### src/rtl/clk_div_pkg.sv
// clk_div_pkg: shared state encoding and default parameters for the clock divider
package clk_div_pkg;
    typedef enum logic [1:0] {OFF, RUN, SWITCH, STOP} state_t;
    localparam int RATIO_W_DEF   = 32;
    localparam int MIN_RATIO_DEF = 2;
endpackage

### src/rtl/clk_div_core.sv
// clk_div_core: period counter, registered divided clock and end-of-period decode
module clk_div_core
    import clk_div_pkg::*;
#(
    parameter int RATIO_W = RATIO_W_DEF
) (
    input  logic               clk_in,
    input  logic               reset,
    input  logic               run,
    input  logic [RATIO_W-1:0] ratio,
    output logic               clk_out,
    output logic               period_tick,
    output logic               wrap
);
    logic [RATIO_W-1:0] count;
    logic last, half;
    assign last = count == ratio - RATIO_W'(1);
    assign half = count == (ratio >> 1) - RATIO_W'(1);
    assign wrap = run & last;
    assign period_tick = wrap;
    always_ff @(posedge clk_in) begin
        if (reset || !run) begin
            count   <= '0;
            clk_out <= 1'b0;
        end else begin
            count   <= last ? '0 : count + RATIO_W'(1);
            clk_out <= last ? 1'b0 : half ? 1'b1 : clk_out;
        end
    end
endmodule

### src/rtl/clk_div_ctrl.sv
// clk_div_ctrl: ratio handshake, pending-ratio switch and graceful start/stop FSM
module clk_div_ctrl
    import clk_div_pkg::*;
#(
    parameter int RATIO_W   = RATIO_W_DEF,
    parameter int MIN_RATIO = MIN_RATIO_DEF
) (
    input  logic               clk_in,
    input  logic               reset,
    input  logic               en,
    input  logic               cfg_valid,
    input  logic [RATIO_W-1:0] cfg_ratio,
    output logic               cfg_ready,
    output logic               cfg_err,
    output logic               clk_out,
    output logic               period_tick,
    output logic [RATIO_W-1:0] ratio_active,
    output logic               busy
);
    state_t state, state_nx;
    logic [RATIO_W-1:0] pending;
    logic accept, legal, wrap, load_pending;
    assign cfg_ready = state == OFF || state == RUN;
    assign accept = cfg_valid & cfg_ready;
    assign legal = cfg_ratio >= RATIO_W'(MIN_RATIO);
    assign busy = state != OFF;
    // pending is only ever nonzero after a legal ratio arrived in RUN
    assign load_pending = wrap && (state == SWITCH || state == STOP) && pending != '0;
    always_comb begin
        state_nx = state;
        case (state)
            OFF:     state_nx = (en && ratio_active >= RATIO_W'(MIN_RATIO)) ? RUN : OFF;
            RUN:     state_nx = !en ? STOP : (accept && legal) ? SWITCH : RUN;
            SWITCH:  state_nx = !en ? STOP : wrap ? RUN : SWITCH;
            default: state_nx = wrap ? OFF : STOP;
        endcase
    end
    always_ff @(posedge clk_in) begin
        if (reset) begin
            state        <= OFF;
            pending      <= '0;
            ratio_active <= '0;
            cfg_err      <= 1'b0;
        end else begin
            state   <= state_nx;
            cfg_err <= accept & ~legal;
            if (accept && legal && state == OFF)
                ratio_active <= cfg_ratio;
            if (accept && legal && state == RUN)
                pending <= cfg_ratio;
            if (load_pending) begin
                ratio_active <= pending;
                pending      <= '0;
            end
        end
    end
    clk_div_core #(.RATIO_W(RATIO_W)) u_core (
        .clk_in      (clk_in),
        .reset       (reset),
        .run         (busy),
        .ratio       (ratio_active),
        .clk_out     (clk_out),
        .period_tick (period_tick),
        .wrap        (wrap)
    );
endmodule

### config.mk
export PLATFORM = ihp-sg13g2
export DESIGN_NAME = clk_div_ctrl
export DESIGN_NICKNAME = d
export VERILOG_FILES = /design/src/rtl/clk_div_pkg.sv /design/src/rtl/clk_div_core.sv /design/src/rtl/clk_div_ctrl.sv
export SDC_FILE = /design/constraint.sdc
export NUM_CORES = 1
export LEC_CHECK = 0
export ABC_AREA = 1
export ABC_CLOCK_PERIOD_IN_PS = 5100
export BUFFER_PORTS_ARGS = -buffer_cell sg13g2_buf_1
export CAP_MARGIN = 20
export CORE_ASPECT_RATIO = 0.9
export CORE_MARGIN = 35
export CORE_UTILIZATION = 40
export CTS_CLUSTER_DIAMETER = 30
export DETAILED_ROUTE_END_ITERATION = 6
export HOLD_SLACK_MARGIN = 0.08
export PLACE_DENSITY_LB_ADDON = 0.12
export SETUP_SLACK_MARGIN = 0.2
export SLEW_MARGIN = 20
export SYNTH_ARGS = -nofsm -noshare
export SYNTH_HDL_FRONTEND = slang
export SYNTH_SLANG_ARGS = --single-unit
export TNS_END_PERCENT = 20
### constraint.sdc
create_clock -name clk_in -period 5.1 [get_ports clk_in]
set_clock_uncertainty 0.1 [all_clocks]
set_input_delay 1.02 -clock clk_in [delete_from_list [all_inputs] [get_ports clk_in]]
set_output_delay 1.02 -clock clk_in [all_outputs]
set_load 0.01 [all_outputs]
After elaboration in Yosys (flattened, before gate mapping). Index checks and enable logic that the tools add are counted.

Register bits after elaboration: 100. Latch bits: 0. Memory bits (writable): 0. ROM bits: 0. Logic and storage cells: 45. Memories kept: 0.

Add/sub/neg operators: 3. Multipliers: 0. Divide/modulo/power cells: 0. $lt $le $gt $ge: 2. Eq/ne operators: 5. Shift-type cells: 0. Multiplexer cells: 9. Bitwise operators: 4. Reductions and logical operators: 16.

Operator list (number): 32-bit equality test (2); 32-bit by 2-bit >= comparator with 1-bit output (second input constant) (2); 32-bit two-way mux (2); 32-bit by 1-bit adder with 32-bit output (second input constant) (1); 32-bit nonzero test (1); 31-bit by 1-bit subtractor with 32-bit output (second input constant) (1); 32-bit by 1-bit subtractor with 32-bit output (second input constant) (1); 2-bit two-way mux (5); 1-bit logical AND (6); 2-bit case mux with 3 select lines (1); 2-bit equality test (second input constant) (2); 2-bit nonzero test (2); 2-bit OR reduction (2); 1-bit AND (3); 1-bit logical OR (3); 2-bit by 1-bit equality test with 1-bit output (second input constant) (1); 2-bit zero test (1); 1-bit zero test (1); 1-bit two-way mux (1); 1-bit NOT (1).

Logic depth before layout (Yosys ltp). Gate-level depths: netlist (run 1).

Depth in word-level cells: 7. Mapped depth: 27.

Cells and area by module. A second synthesis (run 1) with hierarchy kept.

Cells, all modules: 1103. Area, all modules: 13892.9 µm².

Modules (own cells, without submodules): clk_div_ctrl (instances 1, cells an instance 565, area an instance 7671.3 µm², sequential area each 3282.2 µm²); clk_div_core (instances 1, cells an instance 538, area an instance 6221.6 µm², sequential area each 1616.6 µm²).

Least setup slack after synthesis (run 1). Ideal clock, no wire load.

Path kind: register -> output. From: register ratio_active[1]. To: output period_tick. Arrival: 2146 ps. Required time: 3980 ps. Slack: 1834 ps. Stages on the path, launching flop included: 21. Cells stage by stage: dfrbpq_1 > buf_4 > nor2_2 > nand3_1 > buf_4 > nor3_2 > nand3_1 > buf_4 > nor2_2 > nand2_2 > nor3_2 > nand2_2 > nor2b_2 > nand2_2 > nor2_2 > nand2_2 > o21ai_1 > nand2_2 > a21oi_1 > nor2b_1 > and4_1.

Cells in the longest elaborated chain, start to end: 3.

Ends and longest elaborated chain: start, declared (line clk_div_ctrl.sv:17) `output logic [RATIO_W-1:0] ratio_active,`; start signal, assigned (line clk_div_ctrl.sv:48) `ratio_active <= cfg_ratio;`; start signal, assigned (line clk_div_ctrl.sv:52) `ratio_active <= pending;`; 32-bit by 1-bit subtractor with 32-bit output (line clk_div_core.sv:17) `assign last = count == ratio - RATIO_W'(1);`; 32-bit equality test (line clk_div_core.sv:17); 1-bit AND (line clk_div_core.sv:19) `assign wrap = run & last;`; end, declared (line clk_div_ctrl.sv:16) `output logic period_tick,`.

Every way passes these cells.

Final worst setup path (run 1). Ends and elaborated chain as after synthesis.

==> impl_metrics.json, run 1 <==
{
  "p_leak_nw": 1030,
  "grt_antenna_before_repair": 0,
  "route.vias.total": 6319,
  "status": "complete, but fails checks",
  "start_kind": "flip-flop",
  "hold_path_class": "reg2reg",
  "area_delta_synth_final_pct": 14.37,
  "clk_path_buf_depth": 2,
  "dp_cells": 1145,
  "yosysTopAreaCell": "dfrbpq_1",
  "die_w_um": 257.1,
  "yosysUniqueCellTypes": 32,
  "grt-ovfl-total": 0,
  "antenna-diode-count": 0,
  "yosysTopAreaCellShare": 0.3888,
  "power_mw": 2.506,
  "holdBufCountCts": 0,
  "dieArea_mm2": 0.06128,
  "min_period_ps": 4145,
  "clk_pin_slew_worst_paths_ps": 30,
  "fin_crit_sh": 0.8127,
  "nets": 1200,
  "cts_sinks": 100,
  "place_congestion": 0.5120,
  "die_h_um": 238.4,
  "drive_above_1_share": 0.04514,
  "hold_viol_final": 0,
  "synth_warnings": 1,
  "max_cap_violations": 0,
  "routed_via_density": 5.382,
  "drv_fanout": 1,
  "avgSynthCellArea_um2": 12.87,
  "numCtsBuffers": 17,
  "multi_input_area_mm2": 0.006492,
  "tap_cells": 0,
  "r2r_end": "ratio_active[4]$_SDFFE_PP0P_",
  "dr.pass1.iters": 4,
  "setup_violations": 0,
  "fill_cells": 1952,
  "layout_setup_ws_ps": 955.0,
  "worst_pin_slew_ps": 361.5,
  "ant_nets": 0,
  "failed_checks": "fanout limit",
  "syn_area_mm2": 0.01260,
  "postCtsSetupBuffers": 0,
  "grt_max_degree": 17,
  "placed_cell_area_mm2": 0.01360,
  "ys_ff_latch": 100,
  "htree_num_levels": 4,
  "end_kind": "output pin",
  "grt_pass1_vias": 6529,
  "synth_common_cells": "nor2_1, nand2_1, inv_1",
  "ff_latch_area_mm2": 0.004899,
  "r2r_slack_ps": 1440,
  "worstPathArrival_ps": 3030,
  "slew_viol_final": 0,
  "synthCells": 979,
  "ys.flop_type": "dfrbpq_1",
  "start_util": 0.4151,
  "critPathKind": "reg2out",
  "maxSlewHeadroom": 0.8558,
  "yosys.cell_count.top_type": "nor2_1",
  "reg2reg_depth": 22,
  "core.rowCount": 43,
  "layout.cells.non_filler": 1174,
  "timing.fmax_mhz": 241.3,
  "grt_use_total": 0.06013,
  "crit_path_start": "ratio_active[1]$_SDFFE_PP0P_",
  "io_buffer_count": 72,
  "drc": 0,
  "pre_cts_ws_ps": 1307,
  "dp.final_hpwl_mm": 23.07,
  "clockRootBuffer": "buf_8",
  "required_ps": 3980,
  "final_area_mm2": 0.01441,
  "drt_iter0_markers": 251,
  "cts.repair.resized": 0,
  "synth-seq-area-share": 0.3888,
  "clock_latency_ps": 310,
  "core_area_mm2": 0.03035,
  "worst-path-max-fanout": 7,
  "power.density_mw_per_mm2": 173.9,
  "totalWireLength_mm": 27.53,
  "cts_tree": "built",
  "crit-reg2reg-launch": "ratio_active[1]$_SDFFE_PP0P_",
  "grt_pass1_wl_mm": 42.47,
  "irDropWorstVdd_uv": 3723,
  "tns_ps": 0,
  "rsz0062_at_grt": "no",
  "synth_area_leaders": "dfrbpq_1, nor2_1, xnor2_1",
  "crit_path_end": "period_tick",
  "wire_per_inst_um": 23.45,
  "num_io_pins": 73
}
[layer usage]
| metal | share of wire | wire length, um | global-route usage |
|---|---|---|---|
| Metal4 | 0.034 | 948 | 0.0003434 |
| Metal5 | 0 | 0 | 0 |
| Metal3 | 0.47 | 12860 | 0.1037 |
| Metal2 | 0.50 | 13730 | 0.1395 |
[how the worst min path moves through the flow]
stage / cells after the start / startpoint / slack [ps] / to
final: 2 / u_core.clk_out$_SDFFE_PP0P_ / 210 / u_core.clk_out$_SDFFE_PP0P_
after global routing: 2 / u_core.count[2]$_SDFF_PP0_ / 240 / u_core.count[2]$_SDFF_PP0_
after CTS: 2 / u_core.clk_out$_SDFFE_PP0P_ / 210 / u_core.clk_out$_SDFFE_PP0P_
after detailed placement: 2 / u_core.clk_out$_SDFFE_PP0P_ / 200 / u_core.clk_out$_SDFFE_PP0P_
after global placement: 2 / u_core.clk_out$_SDFFE_PP0P_ / 200 / u_core.clk_out$_SDFFE_PP0P_
after floorplan: 2 / u_core.count[2]$_SDFF_PP0_ / 190 / u_core.count[2]$_SDFF_PP0_
[final cells by class]
| class | count | area share |
|---|---|---|
| repair buffers | 119 | 0.05993 |
| multi-input cells | 713 | 0.4505 |
| flip-flops and latches | 100 | 0.3400 |
| clock inverters | 12 | 0.004533 |
| tie cells | 100 | 0.05037 |
| inverters | 113 | 0.04268 |
| clock buffers | 17 | 0.05200 |
[cell families after synthesis]
| family | synth area share |
|---|---|
| flip-flops | 0.3888 |
| buffers and inverters | 0.09533 |
| AND/OR/NAND/NOR | 0.3668 |
| AO/OA/AOI/OAI | 0.06667 |
| XOR/XNOR | 0.08180 |
| other | 0.0005760 |
[layout by cell type (no fill, tap or decap)]
master,n
tiehi,100
buf_16,16
inv_1,125
nor3_2,11
a221oi_1,1
a21oi_1,56
dfrbpq_1,100
nor2b_1,20
nand2b_1,6
xnor2_1,62
nand2_2,11
nor3_1,42
a22oi_1,1
nand3b_1,1
nor2_1,213
nor4_1,14
a21o_1,2
nor2b_2,10
nor2_2,4
xor2_1,9
and2_1,4
and3_1,1
nand2_1,121
o21ai_1,31
buf_1,119
and4_1,1
nand4_1,26
buf_8,1
or2_1,1
nand3_1,65
[report_power, final]
group          switching (mW)  internal [mW]  total (mW)
combinational           0.361          0.226       0.586
sequential             0.0458           1.15        1.19
clock                   0.249          0.477       0.727
total                   0.655           1.85        2.51
[worst max-delay path: stages, from the launching register on]
cell and delay, ps:
dfrbpq_1 240, nor2_2 110, nand3_1 200, nor3_2 170, nand3_1 240, nor2_2 140, nand2_2 120, nor3_2 150
nand2_2 110, nor2b_2 110, nand2_2 120, nor2_2 130, nand3_1 190, xnor2_1 160, nand4_1 150, nor2b_1 110
and4_1 170, buf_1 110
[registers in the layout, summed over array words and instances, names as in the netlist]
name	count
u_core.count	32
pending	32
state	2
cfg_err	1
ratio_active	32
u_core.clk_out	1
[stage by stage]
| stage | hold WS [ps] | utilization |
|---|---|---|
| after detailed placement | 202.0 | 0.4480 |
| final | 208.0 | 0.4748 |
| after global placement | 195.8 | 0.4480 |
| after global routing | 245.0 | 0.4748 |
| after CTS | 211.7 | 0.4748 |
| after floorplan | 191.2 | - |
Power figures use the tool's default switching activity.
==> run 2, diff against run 1 <==
Settings changed: ABC_CLOCK_PERIOD_IN_PS 5100 to 3600.
Clock period 5.1 ns to 3.6 ns, I/O delays scaled along.
==> impl_metrics.json, run 2 (synthesis gave the netlist of run 1 again) <==
{
  "status": "complete, but fails checks",
  "failed_checks": "fanout limit",
  "io_buffer_count": 72,
  "multi_input_area_mm2": 0.006554,
  "hold_path_class": "reg2reg",
  "wl_metal2_mm": 14.62,
  "top_regs": "pending x32, ratio_active x32, u_core.count x32",
  "core_area_mm2": 0.03035,
  "grt_antenna_before_repair": 0,
  "wl_metal4_um": 950,
  "pre_cts_ws_ps": 215.7,
  "r2r_slack_ps": 350,
  "fin_crit_sh": 0.9183,
  "wl_metal3_mm": 12.95,
  "grt_pass1_vias": 6674,
  "totalWireLength_mm": 28.55,
  "numCtsBuffers": 17,
  "grt_max_degree": 17,
  "num_io_pins": 73,
  "clk_path_buf_depth": 2,
  "htree_num_levels": 4,
  "grt-ovfl-total": 0,
  "route.vias.total": 6626,
  "layout_setup_ws_ps": 293.9,
  "critPathKind": "reg2out",
  "die_h_um": 238.4,
  "start_util": 0.4151,
  "cts_sinks": 100,
  "holdBufCountCts": 0,
  "tap_cells": 0,
  "final_util": 0.4906,
  "clock_latency_ps": 300,
  "wire_per_inst_um": 23.25,
  "drive_above_1_share": 0.06433,
  "worst-path-max-fanout": 5,
  "drv_fanout": 1,
  "setup_violations": 0,
  "dp.final_hpwl_mm": 23.22,
  "antenna-diode-count": 0,
  "irDropWorstVdd_uv": 8460,
  "grt_use_total": 0.06088,
  "cts_tree": "built",
  "clk_pin_slew_worst_paths_ps": 30,
  "slowest_delay_ps": 200,
  "dieArea_mm2": 0.06128,
  "hold_viol_final": 0,
  "power.density_mw_per_mm2": 245.9,
  "nets": 1254,
  "maxSlewHeadroom": 0.7836,
  "required_ps": 2780,
  "path_cells": "nor2_2 > nand3_1 > nor3_2 > nand3_1 > buf_2 > nor3_2 > nand3_1 > nand2_1 > nand2_1 > nand2_1 > and2_1 > nand4_1 > nor2_2 > nand4_1 > nor3_2 > and4_1 > buf_2",
  "layout_commonest_cell": "nor2_1",
  "start_kind": "flip-flop",
  "tns_ps": 0,
  "min_period_ps": 3306,
  "dr.pass1.iters": 5,
  "die_w_um": 257.1,
  "routed_via_density": 5.396,
  "rsz0062_at_grt": "yes",
  "clockRootBuffer": "buf_8",
  "fill_cells": 1936,
  "timing.fmax_mhz": 302.5,
  "crit_slowest_cell": "dfrbpq_2",
  "grt_pass1_wl_mm": 42.90,
  "area_delta_synth_final_pct": 18.17,
  "drt_iter0_markers": 291,
  "worst_pin_slew_ps": 542.6,
  "mostFrequentLayoutCells": "nor2_1, buf_1, inv_1",
  "worstPathArrival_ps": 2490,
  "ff_latch_area_mm2": 0.004903,
  "place_congestion": 0.5056,
  "whs_ps": 203.4,
  "slew_viol_final": 0,
  "end_kind": "output pin",
  "drc": 0,
  "max_cap_violations": 0,
  "p_leak_nw": 1001,
  "ant_nets": 0,
  "core.rowCount": 43
}
-- run 2: cell count changes in the layout (fill, tap and decap cells not counted), moves of 2 or more --
| cell | previous run | this run |
|---|---|---|
| buf_2 | 0 | 7 |
| nor3_1 | 42 | 40 |
| nor3_2 | 11 | 13 |
| nor2_2 | 4 | 9 |
| dfrbpq_1 | 100 | 98 |
| nand2_2 | 11 | 18 |
| dfrbpq_2 | 0 | 2 |
| buf_1 | 119 | 165 |
| nand2_1 | 121 | 114 |
| nor2_1 | 213 | 208 |
-- run 2: final cells by class --
type | count | share of cell area
inverter | 113 | 0.04143
clock inverter | 12 | 0.004387
tie | 100 | 0.04874
clock buffer | 17 | 0.05033
timing repair buffer | 173 | 0.08567
multi-input combinational | 713 | 0.4402
sequential | 100 | 0.3293
-- run 2: worst max-delay path: cells and delay by family (launching register included) --
family | cells | cell delay (ps)
DFF | 1 | 200
and+or+nand+nor | 15 | 1750
buffers and inverters | 2 | 220
-- run 2: worst paths after layout --
kind	startpoint	endpoint	cells past startpoint
worst min register to register	u_core.clk_out$_SDFFE_PP0P_	u_core.clk_out$_SDFFE_PP0P_	2
worst max register to register	ratio_active[2]$_SDFFE_PP0P_	u_core.clk_out$_SDFFE_PP0P_	31
worst min-delay path	u_core.clk_out$_SDFFE_PP0P_	u_core.clk_out$_SDFFE_PP0P_	2
worst max-delay path	ratio_active[2]$_SDFFE_PP0P_	period_tick	17
-- run 2: repair_timing --
action                                  4_1_cts  5_1_grt
endpoints found under the setup margin        1       14
pin swaps                                     6       24
setup buffers                                12       34
gates resized for setup                       5       17
-- run 2: stage by stage --
stage | instance area (um2) | cells | power, mW
after floorplan | 13320 | 1078 | 2.329
after global placement | 13660 | 1153 | 2.542
after detailed placement | 13660 | 1153 | 2.542
after CTS | 14580 | 1194 | 3.613
after global routing | 14890 | 1228 | 3.854
final | 14890 | 1228 | 3.661
-- run 2: per-layer routing --
metal / global-route usage / share of wire / vias to the layer above
Metal5: 0 / 0.0012 / -
Metal4: 0 / 0.033 / 2
Metal3: 0.1056 / 0.45 / 143
Metal2: 0.1409 / 0.51 / 2892
Metal1: - / - / 3589
-- run 2: power breakdown --
part	internal (mW)	switching [mW]
sequential	1.63	0.0654
combinational	0.382	0.554
clock	0.676	0.357
total	2.68	0.977
==> run 3, diff against run 2 <==
Settings changed: RECOVER_POWER from default to 25, SKIP_LAST_GASP from default to 1.
==> impl_metrics.json, run 3 (synthesis gave the netlist of run 1 again) <==
{
  "setup_violations": 0,
  "grt_max_degree": 17,
  "nets": 1254,
  "ff_latch_area_mm2": 0.004899,
  "ant_nets": 0,
  "path_cells": "nor2_2 > nand3_1 > nor3_2 > nand3_1 > buf_2 > nor3_2 > nand3_1 > nand2_2 > nand2_2 > nand2_2 > and2_1 > nand4_1 > nor2_2 > nand4_1 > nor3_2 > and4_1 > buf_2",
  "required_ps": 2780,
  "grt-ovfl-total": 0,
  "hold_path_class": "reg2reg",
  "rsz0062_at_grt": "yes",
  "maxSlewHeadroom": 0.7805,
  "worstPathArrival_ps": 2500,
  "area_delta_synth_final_pct": 18.14,
  "start_util": 0.4151,
  "grt_antenna_before_repair": 0,
  "crit-reg2reg-launch": "ratio_active[2]$_SDFFE_PP0P_",
  "hp-start": "u_core.clk_out$_SDFFE_PP0P_",
  "critPathKind": "reg2out",
  "hold_viol_final": 0,
  "fin_crit_sh": 0.9235,
  "routed_via_density": 5.382,
  "min_period_ps": 3325,
  "place_congestion": 0.5056,
  "power.density_mw_per_mm2": 245.8,
  "grt_pass1_vias": 6674,
  "max_cap_violations": 0,
  "fill_cells": 1936,
  "clk_pin_slew_worst_paths_ps": 30,
  "core.rowCount": 43,
  "worst_pin_slew_ps": 550.4,
  "wire_per_inst_um": 23.25,
  "die_h_um": 238.4,
  "r2r_end": "u_core.clk_out$_SDFFE_PP0P_",
  "antenna-diode-count": 0,
  "critPathTopFamily": "simple AND/OR/NAND/NOR gates",
  "numCtsBuffers": 17,
  "io_buffer_count": 72,
  "num_io_pins": 73,
  "die_w_um": 257.1,
  "drive_above_1_share": 0.06270,
  "worst-path-max-fanout": 5,
  "drt_iter0_markers": 298,
  "timing.fmax_mhz": 300.8,
  "irDropWorstVdd_uv": 8460,
  "end_kind": "output pin",
  "tap_cells": 0,
  "totalWireLength_mm": 28.55,
  "clk_path_buf_depth": 2,
  "tns_ps": 0,
  "grt_use_total": 0.06088,
  "clockRootBuffer": "buf_8",
  "route.vias.total": 6609,
  "top_regs": "pending x32, ratio_active x32, u_core.count x32",
  "slowest_delay_ps": 210,
  "start_kind": "flip-flop",
  "layout_setup_ws_ps": 275.5,
  "min_delay_worst_endpoint": "u_core.clk_out$_SDFFE_PP0P_",
  "cts_tree": "built",
  "grt_pass1_wl_mm": 42.90,
  "pre_cts_ws_ps": 215.7,
  "failed_checks": "fanout limit",
  "status": "complete, but fails checks",
  "crit_slowest_cell": "dfrbpq_1",
  "reg2reg_depth": 31,
  "htree_num_levels": 4,
  "mostFrequentLayoutCells": "nor2_1, buf_1, inv_1",
  "holdBufCountCts": 0,
  "core_area_mm2": 0.03035,
  "dp.final_hpwl_mm": 23.22,
  "path_depth": 17,
  "layout_commonest_cell": "nor2_1",
  "multi_input_area_mm2": 0.006554,
  "slew_viol_final": 0,
  "whs_path_depth": 2,
  "critPathBufInv": 2,
  "dr.pass1.iters": 5,
  "drc": 0,
  "clock_latency_ps": 300,
  "drv_fanout": 1,
  "dieArea_mm2": 0.06128,
  "r2r_slack_ps": 320,
  "p_leak_nw": 1002,
  "cts_sinks": 100
}
-- run 3: cell types whose count changed in the layout (fill, tap and decap cells not counted) --
cell / previous run / this run
dfrbpq_2: 2 / 0
dfrbpq_1: 98 / 100
-- run 3: area by class of cell --
type                            instances  share of cell area
Inverter                              113             0.04144
Multi-Input combinational cell        713              0.4403
Timing Repair Buffer                  173             0.08569
Clock buffer                           17             0.05034
Clock inverter                         12            0.004388
Tie cell                              100             0.04876
Sequential cell                       100              0.3291
-- run 3: worst max path at each step --
stage                            startpoint                    endpoint  slack [ps]
6_report       ratio_active[2]$_SDFFE_PP0P_                 period_tick         280
3_5_place_dp   ratio_active[1]$_SDFFE_PP0P_                 period_tick         220
4_1_cts        ratio_active[1]$_SDFFE_PP0P_                 period_tick         230
3_3_place_gp   ratio_active[1]$_SDFFE_PP0P_  u_core.count[1]$_SDFF_PP0_         340
2_1_floorplan  ratio_active[1]$_SDFFE_PP0P_                 period_tick         630
5_1_grt        ratio_active[2]$_SDFFE_PP0P_                 period_tick          30
-- run 3: where the power goes --
group	total (mW)	internal (mW)	switching [mW]
sequential	1.69	1.62	0.0650
combinational	0.936	0.382	0.554
clock	1.03	0.676	0.357
-- run 3: worst reg2reg max path: cells and delay by family, from the launching register on --
family	cells	stage delay (ps)
simple gates	14	1530
buf+inv	15	1100
xor+xnor	2	200
flops	1	210
-- run 3: repair_timing --
| action | CTS | global route |
|---|---|---|
| pin swaps | 6 | 24 |
| setup buffers | 12 | 34 |
| gates resized for setup | 5 | 17 |
| gates cloned | 0 | 0 |
| setup endpoints to repair | 1 | 14 |
| endpoints found under the hold margin | 0 | 0 |
-- run 3: through the flow --
step | instance area, um2 | util | instances | hold WS (ps) | power (mW)
2_1_floorplan | 13320 | - | 1078 | 191.2 | 2.329
3_3_place_gp | 13660 | 0.4500 | 1153 | 193.6 | 2.542
3_5_place_dp | 13660 | 0.4500 | 1153 | 199.1 | 2.542
4_1_cts | 14580 | 0.4804 | 1194 | 208.1 | 3.613
5_1_grt | 14890 | 0.4905 | 1228 | 246.8 | 3.854
6_report | 14890 | 0.4905 | 1228 | 203.4 | 3.659
-- run 3: metal layers --
metal,track usage,wire length [um],vias up
Metal2,0.1409,14610,2874
Metal4,0,971,2
Metal1,-,-,3586
Metal5,0,34,-
Metal3,0.1056,12930,147
